<file path="config.mk">
export PLATFORM = asap7
export DESIGN_NAME = control_sequencer
export DESIGN_NICKNAME = d
export VERILOG_FILES = /design/src/rtl/control_sequencer_pkg.sv /design/src/rtl/control_sequencer_stack_guard.sv /design/src/rtl/control_sequencer.sv
export SDC_FILE = /design/constraint.sdc
export NUM_CORES = 1
export LEC_CHECK = 0
export ABC_AREA = 1
export BUFFER_PORTS_ARGS = -buffer_cell BUFx2_ASAP7_75t_R
export CORE_MARGIN = 1
export CORE_UTILIZATION = 53
export CORNER = TC
export DETAILED_ROUTE_END_ITERATION = 8
export GPL_ROUTABILITY_DRIVEN = 0
export GPL_TIMING_DRIVEN = 1
export PLACE_DENSITY = 0.81
export RECOVER_POWER = 25
export SLEW_MARGIN = 20
export SYNTH_ARGS = -nofsm -noshare
export SYNTH_HDL_FRONTEND = slang
export SYNTH_SLANG_ARGS = --single-unit
</file>
<file path="constraint.sdc">
# times in ps, capacitances in fF
create_clock -name clk -period 440 [get_ports clk]
set_input_delay 66 -clock clk [delete_from_list [all_inputs] [get_ports clk]]
set_output_delay 66 -clock clk [all_outputs]
set_load 2 [all_outputs]
</file>
<file path="src/rtl/control_sequencer_pkg.sv">
// Shared definitions for the control sequencer: FSM state codes, opcodes and writeback/output select encodings.
package control_sequencer_pkg;

   typedef enum logic [1:0] {
      ST_RUN      = 2'd0,
      ST_WAIT_IN  = 2'd1,
      ST_WAIT_OUT = 2'd2,
      ST_HALT     = 2'd3
   } state_e;

   // Exact opcodes; the ALU/LI/LD/ST/IN/OUT groups are decoded on their prefix bits.
   localparam logic [5:0] OP_J    = 6'b010100;
   localparam logic [5:0] OP_JZ   = 6'b010101;
   localparam logic [5:0] OP_JNZ  = 6'b010110;
   localparam logic [5:0] OP_CALL = 6'b010111;
   localparam logic [5:0] OP_RET  = 6'b011000;
   localparam logic [5:0] OP_HALT = 6'b011111;

   localparam logic [1:0] SINM_ALU = 2'b00;
   localparam logic [1:0] SINM_IMM = 2'b01;
   localparam logic [1:0] SINM_MEM = 2'b10;
   localparam logic [1:0] SINM_IN  = 2'b11;

endpackage

</file>
<file path="src/rtl/control_sequencer_stack_guard.sv">
// Return-stack depth tracker: counts 0..STACK_DEPTH and flags full/empty so the sequencer can trap.
module control_sequencer_stack_guard #(
   parameter int STACK_DEPTH = 16
) (
   input  logic clk,
   input  logic reset,
   input  logic push_i,
   input  logic pop_i,
   output logic full_o,
   output logic empty_o
);

   localparam int DW = $clog2(STACK_DEPTH + 1);

   logic [DW-1:0] depth_q, depth_d;

   always_comb begin
      depth_d = depth_q;
      if (push_i && !pop_i) begin
         depth_d = depth_q + 1'b1;
      end else if (pop_i && !push_i) begin
         depth_d = depth_q - 1'b1;
      end
   end

   always_ff @(posedge clk) begin
      if (reset) begin
         depth_q <= '0;
      end else begin
         depth_q <= depth_d;
      end
   end

   assign full_o  = (depth_q == DW'(STACK_DEPTH));
   assign empty_o = (depth_q == '0);

endmodule

</file>
<file path="src/rtl/control_sequencer.sv">
// Opcode decoder plus RUN/WAIT_IN/WAIT_OUT/HALT sequencer for the 8-bit CPU datapath.
// Define CTRL_IO_TIMEOUT_EN to bound I/O waits at IO_TIMEOUT cycles (skip + fault instead of stalling forever).
module control_sequencer
   import control_sequencer_pkg::*;
#(
   parameter int STACK_DEPTH = 16,
   parameter int IO_TIMEOUT  = 255
) (
   input  logic       clk,
   input  logic       reset,
   input  logic [5:0] opcode,
   input  logic       z,
   input  logic       in_valid,
   input  logic       out_ready,
   output logic       in_ack,
   output logic       pc_we,
   output logic       s_inc,
   output logic       we3,
   output logic       wez,
   output logic       we4,
   output logic       we_out,
   output logic       pushsignal,
   output logic       popsignal,
   output logic       s_stack,
   output logic [1:0] s_inm,
   output logic [1:0] s_in,
   output logic [1:0] s_out,
   output logic [2:0] op_alu,
   output logic       halted,
   output logic       fault,
   output logic [1:0] dbg_state
);

   state_e state_q, state_d;
   logic   halted_q, halted_d, fault_q, fault_d;
   logic   we3_dec, wez_dec, we4_dec, we_out_dec;
   logic   is_in, is_out, is_call, is_ret, is_halt;
   logic   pc_we_ns, io_ok, in_ack_ns, push_ns, pop_ns, trap, tmo;
   logic   stk_full, stk_empty, timeout_hit, run_ok;

   always_comb begin
      we3_dec = 1'b0; wez_dec = 1'b0; we4_dec = 1'b0; we_out_dec = 1'b0;
      s_inc = 1'b1; s_stack = 1'b0; s_inm = SINM_ALU; s_in = 2'b00; s_out = 2'b00; op_alu = 3'b000;
      is_in = 1'b0; is_out = 1'b0; is_call = 1'b0; is_ret = 1'b0; is_halt = 1'b0;
      casez (opcode)
         6'b1?????: begin op_alu = opcode[4:2]; we3_dec = 1'b1; wez_dec = 1'b1; s_inm = SINM_ALU; end
         6'b0000??: begin s_inm = SINM_IMM; we3_dec = 1'b1; end
         6'b0001??: begin s_inm = SINM_MEM; we3_dec = 1'b1; end
         6'b0010??: we4_dec = 1'b1;
         6'b0011??: begin s_inm = SINM_IN; s_in = opcode[1:0]; we3_dec = 1'b1; is_in = 1'b1; end
         6'b01000?: begin s_out = {1'b0, opcode[0]}; we_out_dec = 1'b1; is_out = 1'b1; end
         OP_J:      s_inc = 1'b0;
         OP_JZ:     s_inc = ~z;
         OP_JNZ:    s_inc = z;
         OP_CALL:   begin s_inc = 1'b0; is_call = 1'b1; end
         OP_RET:    begin s_stack = 1'b1; is_ret = 1'b1; end
         OP_HALT:   is_halt = 1'b1;
         default:   ;
      endcase
   end

   // io_ok gates the register/output write of an IN/OUT: only on a completed handshake.
   always_comb begin
      state_d = state_q; pc_we_ns = 1'b1; io_ok = 1'b0; in_ack_ns = 1'b0;
      push_ns = 1'b0; pop_ns = 1'b0; trap = 1'b0; tmo = 1'b0;
      if (state_q == ST_HALT) begin
         pc_we_ns = 1'b0;
      end else if (is_in || is_out) begin
         if ((is_in && in_valid) || (is_out && out_ready)) begin
            io_ok = 1'b1; in_ack_ns = is_in; state_d = ST_RUN;
         end else if (timeout_hit) begin
            tmo = 1'b1; state_d = ST_RUN;
         end else begin
            pc_we_ns = 1'b0; state_d = is_in ? ST_WAIT_IN : ST_WAIT_OUT;
         end
      end else if (is_halt) begin
         pc_we_ns = 1'b0; state_d = ST_HALT;
      end else if ((is_call && stk_full) || (is_ret && stk_empty)) begin
         trap = 1'b1; pc_we_ns = 1'b0; state_d = ST_HALT;
      end else begin
         push_ns = is_call; pop_ns = is_ret; state_d = ST_RUN;
      end
      halted_d = halted_q | (state_d == ST_HALT);
      fault_d  = fault_q | trap | tmo;
   end

   always_comb begin
      run_ok     = ~reset && (state_q != ST_HALT);
      pc_we      = ~reset && pc_we_ns;
      we3        = run_ok && we3_dec && (!is_in || io_ok);
      wez        = run_ok && wez_dec;
      we4        = run_ok && we4_dec;
      we_out     = run_ok && we_out_dec && io_ok;
      in_ack     = run_ok && in_ack_ns;
      pushsignal = run_ok && push_ns;
      popsignal  = run_ok && pop_ns;
      halted     = halted_q;
      fault      = fault_q;
      dbg_state  = state_q;
   end

   always_ff @(posedge clk) begin
      if (reset) begin
         state_q  <= ST_RUN;
         halted_q <= 1'b0;
         fault_q  <= 1'b0;
      end else begin
         state_q  <= state_d;
         halted_q <= halted_d;
         fault_q  <= fault_d;
      end
   end

`ifdef CTRL_IO_TIMEOUT_EN
   logic [7:0] cnt_q, cnt_d;
   logic       in_wait;

   assign in_wait     = (state_q == ST_WAIT_IN) || (state_q == ST_WAIT_OUT);
   assign timeout_hit = in_wait && (cnt_q == 8'(IO_TIMEOUT - 1));
   assign cnt_d       = (in_wait && state_d != ST_RUN) ? cnt_q + 8'd1 : 8'd0;

   always_ff @(posedge clk) begin
      if (reset) begin
         cnt_q <= 8'd0;
      end else begin
         cnt_q <= cnt_d;
      end
   end
`else
   logic [7:0] unused_timeout;
   assign unused_timeout = 8'(IO_TIMEOUT);
   assign timeout_hit    = 1'b0;
`endif

   control_sequencer_stack_guard #(.STACK_DEPTH(STACK_DEPTH)) u_stack_guard (
      .clk    (clk),
      .reset  (reset),
      .push_i (pushsignal),
      .pop_i  (popsignal),
      .full_o (stk_full),
      .empty_o(stk_empty)
   );

endmodule

</file>
==> out/results.ini, run 1 <==
[outcome]
outcome = completed

[timing]
hold_violations = 0
tns_ps = 0
max_freq_mhz = 2610
worst_pin_slew_ps = 70.8
finalMaxSlewViolations = 0
finalCritPeriodShare_pct = 87.2
finClkSkew_ps = 2.23
period_needed_ps = 384
setup_viol = 0
slew_headroom_pct = 77.9
rsz0062_at_grt = no

[yosys]
synth_area_per_cell_um2 = 0.118
synth_area_leaders = DFFHQNx1 (17%), NOR2x1 (8.0%), NAND2x1 (6.9%), NOR2x2 (6.7%), AND3x1 (5.1%)
synth_top_area_share_pct = 17.1
yosysWarnings = 1
synth-seq-cells = 9
ys_async_sr_fraction_pct = 0
synth_nets = 142
synthFlopType = DFFHQNx1
post-synth-top-count-cell = INVx1
synth_cell_types = 32
netlist_area_um2 = 15.3
yosys-top-cells-count = INVx1 (18), NOR2x1 (14), NAND2x1 (12), AND3x1 (9), DFFHQNx1 (9)
yosysTopAreaCell = DFFHQNx1
syn_inst = 130
ys_seq_area_share_pct = 17.1

[clock_network]
clock_latency_ps = 39
cts_tree = done
clk_transition_reported_paths_ps = 18
clock-sinks = 9
cts_setup_buffers = 0
postCtsHoldBufs = 0
cts_max_level = 1
clockBufferDepth = 2
cts-root-buf = BUFx2
cts_resized = 0
cts_made_buffers = 3

[placed_design]
numPortBuffers = 32
dp_cells = 198
place_hpwl_um = 257

[global_route]
grt_max_degree = 10
grtUsagem4_pct = 4.23
use_m2_pct = 15.4
gr-max-usage-layer = M2
gr-usage-all-layers_pct = 7.41
grt_pass1_vias = 1238
grtUsagem3_pct = 14.9
grt_pass1_wl_um = 511
grt_overflow = 0

[layout]
fillCellCount = 157
drive_gt1_share_pct = 45.7
diodes = 0
syn_to_final_growth_pct = 21.8
multi_input_area_um2 = 10.9
instances_no_fill = 202
nets = 177
seq_area_um2 = 2.62
final_util_pct = 68.0

[flow_run]
max-cap-violations = 0

[floorplanning]
ioPinCount = 34
dieArea_um2 = 54.4
dieHeight_um = 7.38
initial_utilization_pct = 55.9
design.core.area_um2 = 27.4
dieWidth_um = 7.38
fp-row-count = 19

[route]
drt-wirelength-per-cell_um = 1.44
drc_errors = 0
ant_nets = 0
viasPerCell = 5.76
drt-m2-wl_um = 103
vias = 1164
first_pass_iters = 2
wl_um = 291
drt_iter0_markers = 24
m4_length_um = 27
wl_m3_um = 146

[power_and_ir_drop]
comb_power_share_pct = 31.3
p_sw_share_pct = 33.4
p_per_area_nw_per_um2 = 3360
ir_drop_mv = 1.78
p_int_mw = 0.0417
p_seq_share_pct = 40.4
leakagePower_nw = 17.4
clockPowerShare_pct = 28.3
p_switching_mw = 0.0210

[worst_setup_path]
cp.required_ps = 467
crit_arrival_ps = 411
crit_fanout = 4
slowest_delay_ps = 80
path_class = flop to flop
startpoint_type = flop
crit_chain = NAND2x2 -> NOR2x1 -> NAND2x1 -> NOR2x1 -> NOR2x2 -> NAND3x2 -> NOR2x2 -> FAx1 -> BUFx3 -> AND3x1 -> AO21x2 -> OAI21x1 -> AOI21x1
endpoint_kind = flop
critPathSlowestCell = DFFHQNx1

[min_path]
hold_class = primary input to flop

## worst max-delay path: cells and delay by family, from the launching register on
| kind | cells | cell delay, ps |
|---|---|---|
| and+or+nand+nor | 8 | 167 |
| DFF | 1 | 80 |
| AOI/OAI and AO/OA | 3 | 48 |
| buffers and inverters | 1 | 34 |
| adders and majority gates | 1 | 41 |
## state kept, by name (all words and copies together) (netlist names)
register	cells
fault	1
halted	1
dbg_state	2
u_stack_guard.depth_q	5
## cells by family after synthesis
kind of cell / Yosys count / synth area share [%]
flip-flops: 9 / 17.1
AO/OA/AOI/OAI: 22 / 15.9
other: 1 / 0.285
AND/OR/NAND/NOR: 70 / 53.9
buffers and inverters: 27 / 11.4
adder cells (fa/ha/maj): 1 / 1.33
## power groups by stage
stage               logic, mW  clock network, mW  registers [mW]
global route           0.0205             0.0191          0.0253
detailed placement     0.0196                  0          0.0262
CTS                    0.0197             0.0180          0.0253
floorplan              0.0150                  0          0.0261
global placement       0.0194                  0          0.0262
finish                 0.0196             0.0177          0.0253
## per-layer routing
layer | vias up | share of wire (%)
M1 | 475 | -
M2 | 614 | 35
M3 | 56 | 50
M4 | 19 | 9.3
M5 | 0 | 4.8
M6 | 0 | 0
M7 | - | 0
## stage by stage
stage          hold slack [ps]  instance area, µm²  power [mW]  setup WS (ps)
2_1_floorplan             51.7                15.3      0.0412           58.7
3_3_place_gp              53.5                18.4      0.0455           50.4
3_5_place_dp              54.7                18.4      0.0458           37.4
4_1_cts                   46.2                18.7      0.0629           57.2
5_1_grt                   46.1                18.7      0.0649           42.9
6_report                  47.1                18.7      0.0627           56.2
## final cells by class
type,instances,area share [%]
multi-input cells,93,58.4
flip-flops and latches,9,14.1
repair buffers,34,13.4
inverters,23,6.33
well taps,38,5.94
clock buffers,4,1.56
tie cells,1,0.234
## final timing paths
| path | startpoint | end | slack, ps | cells after the start |
|---|---|---|---|---|
| max reg2reg | u_stack_guard.depth_q[0] | u_stack_guard.depth_q[2] | 56 | 13 |
| min | reset | halted | 47 | 2 |
| max | u_stack_guard.depth_q[0] | u_stack_guard.depth_q[2] | 56 | 13 |
| min reg2reg | halted | halted | 54 | 1 |
## layout by cell type, fill, tap and decap left out, types with 2 or more instances in the layout
cell type,n
NOR3x1,4
AOI21x1,5
AND2x2,8
AND3x1,9
OR4x1,2
INVx1,18
NAND3x2,2
BUFx3,2
OA21x2,2
OAI21x1,6
NOR2x1,14
AO21x1,3
NOR2x2,7
AND3x4,2
AO21x2,2
AND2x4,2
DFFHQNx1,9
BUFx2,36
INVx3,3
NAND2x1,12
OA211x2,2
NAND2x2,4
NAND3x1,3
No activity file was read; power rests on OpenSTA's default activity.
==> run 2, diff against run 1 <==
--- a/config.mk
+++ b/config.mk
@@ -15,2 +15,3 @@
 export GPL_TIMING_DRIVEN = 1
+export MAX_ROUTING_LAYER = M5
 export PLACE_DENSITY = 0.81
--- a/constraint.sdc
+++ b/constraint.sdc
@@ -4,2 +4,2 @@
 set_output_delay 66 -clock clk [all_outputs]
-set_load 2 [all_outputs]
+set_load 10 [all_outputs]
==> out/results.ini, run 2 (synthesis results as in run 1) <==
[global_route]
grtUsagem4_pct = 3.11  ; -1.1 points
gr-max-usage-layer = M2
grtUsagem3_pct = 14.8  ; -0.12 points
grt_pass1_wl_um = 486  ; -4.9%
use_m2_pct = 14.8  ; -0.56 points
grt_pass1_vias = 1210  ; -2.3%
gr-usage-all-layers_pct = 9.23  ; +1.8 points
grt_overflow = 0  ; unchanged
grt_max_degree = 10  ; unchanged

[worst_setup_path]
rr_worst_depth = 13  ; unchanged
rr_startpoint = u_stack_guard.depth_q[0]
cp.required_ps = 467  ; about the same
crit_fanout = 5  ; +1
crit_arrival_ps = 429  ; +19 ps
r2r-end = u_stack_guard.depth_q[4]
path_class = flop to flop
critPathSlowestCell = DFFHQNx1
slowest_delay_ps = 81  ; about the same
critical_path_buf_inv_count = 1  ; unchanged
crit_chain = NAND2x2 -> NOR2x1 -> NAND2x1 -> NOR2x1 -> NOR2x2 -> NAND3x2 -> NOR2x2 -> FAx1 -> INVx1 -> OAI21x1 -> NAND3x2 -> AND2x4 -> NOR2x2
rrSetupSlack_ps = 38  ; -18 ps
startpoint_type = flop
crit_top_cell = NOR2x2
path_delay_family = simple AND/OR/NAND/NOR gates
endpoint_kind = flop

[min_path]
min_from = reset
holdPathStages = 2  ; unchanged
hold_end = dbg_state[0]
hold_class = primary input to flop

[layout]
drive_gt1_share_pct = 45.4  ; -0.33 points
syn_to_final_growth_pct = 22.1
layout_commonest_cell = BUFx2
seq_area_um2 = 2.62  ; unchanged
fillCellCount = 151  ; -3.8%
nets = 176  ; -0.56%
final_util_pct = 68.2  ; +0.16 points
diodes = 0  ; unchanged
multi_input_area_um2 = 10.9  ; unchanged
largest_reg_flops = 5  ; unchanged
top_register = u_stack_guard.depth_q
instances_no_fill = 201  ; -0.50%
mostFrequentLayoutCells = BUFx2 (35), INVx1 (18), NOR2x1 (14), NAND2x1 (12)

[clock_network]
clock-sinks = 9  ; unchanged
cts_max_level = 1  ; unchanged
clockBufferDepth = 2  ; unchanged
cts_tree = done
cts-root-buf = BUFx2
postCtsHoldBufs = 0  ; unchanged
cts_resized = 0  ; unchanged
clock_latency_ps = 40  ; about the same
cts_made_buffers = 3  ; unchanged
clk_transition_reported_paths_ps = 21  ; +3 ps
cts_setup_buffers = 0  ; unchanged

[timing]
rsz0062_at_grt = no
period_needed_ps = 402  ; +18.3 ps
finalCritPeriodShare_pct = 91.4  ; +4.2 points
tns_ps = 0  ; unchanged
worst_pin_slew_ps = 108  ; +36.8 ps
setup_viol = 0  ; unchanged
slew_headroom_pct = 66.4  ; -12 points
finalMaxSlewViolations = 0  ; unchanged
hold_violations = 0  ; unchanged
max_freq_mhz = 2490  ; -4.6%
finClkSkew_ps = 3.21  ; +0.975 ps

[floorplanning]
dieHeight_um = 7.38  ; unchanged
dieArea_um2 = 54.4  ; unchanged
ioPinCount = 34  ; unchanged
design.core.area_um2 = 27.4  ; unchanged
initial_utilization_pct = 55.9  ; unchanged
dieWidth_um = 7.38  ; unchanged
fp-row-count = 19  ; unchanged

[placed_design]
dp_cells = 197  ; -0.51%
place_hpwl_um = 248  ; -3.2%
numPortBuffers = 32  ; unchanged

[power_and_ir_drop]
leakagePower_nw = 17.5  ; +0.28%
fin_total_pwr_mw = 0.0765  ; +22%
p_per_area_nw_per_um2 = 4090  ; +22%
ir_drop_mv = 2.67  ; +50%

[route]
wl_um = 280  ; -3.8%
drt_iter0_markers = 19  ; -21%
ant_nets = 0  ; unchanged
vias = 1151  ; -1.1%
drc_errors = 0  ; unchanged
viasPerCell = 5.73  ; -0.62%
drt-wirelength-per-cell_um = 1.39  ; -3.3%
first_pass_iters = 2  ; unchanged

[flow_run]
max-cap-violations = 0  ; unchanged

[outcome]
outcome = completed

-- run 2: cell types whose count changed in the layout (fill, tap and decap cells not counted) --
cell    previous run  this run
BUFx2             36        35
BUFx10             0         1
BUFx3              2         1
-- run 2: stage by stage --
stage	worst slack (ps)	instance area (µm²)	hold slack, ps
3_5_place_dp	22.8	18.3	54.3
3_3_place_gp	33.6	18.3	53.5
2_1_floorplan	37.7	15.3	51.7
6_report	37.9	18.7	43.3
5_1_grt	23.7	18.7	43.2
4_1_cts	38.1	18.7	43.4
-- run 2: final cells by class --
type,instances,share of cell area [%]
repair buffers,33,12.9
well taps,38,5.92
inverters,23,6.31
multi-input cells,93,58.3
flip-flops and latches,9,14.0
tie cells,1,0.234
clock buffers,4,2.26
-- run 2: worst max-delay path by stage --
| stage | startpoint | end | slack (ps) | cells past startpoint |
|---|---|---|---|---|
| after global placement | opcode[4] | u_stack_guard.depth_q[4] | 34 | 14 |
| after CTS | u_stack_guard.depth_q[0] | u_stack_guard.depth_q[4] | 38 | 13 |
| after detailed placement | opcode[4] | u_stack_guard.depth_q[4] | 23 | 14 |
| after global routing | u_stack_guard.depth_q[0] | u_stack_guard.depth_q[4] | 24 | 13 |
| final | u_stack_guard.depth_q[0] | u_stack_guard.depth_q[4] | 38 | 13 |
| after floorplan | u_stack_guard.depth_q[0] | u_stack_guard.depth_q[4] | 38 | 13 |
-- run 2: routing by layer --
metal  wire [µm]  share of wire (%)
M2           106                 38
M3           136                 49
M4            22                7.9
M5            15                5.4
M6             0                  0
M7             0                  0
-- run 2: worst reg2reg max path, delay by kind of cell, from the launching register on --
| kind | cells | stage delay, ps |
|---|---|---|
| compound gates | 1 | 29 |
| flops | 1 | 81 |
| fa+ha+maj | 1 | 58 |
| simple gates | 10 | 189 |
| buf+inv | 1 | 33 |
-- run 2: power by group --
group / switching (mW) / leakage, nW / internal (mW) / total (mW)
logic: 0.0179 / 15.0 / 0.00770 / 0.0256
registers: 0.000487 / 1.97 / 0.0247 / 0.0252
clock network: 0.00930 / 0.512 / 0.0164 / 0.0257
total: 0.0276 / 17.5 / 0.0489 / 0.0765
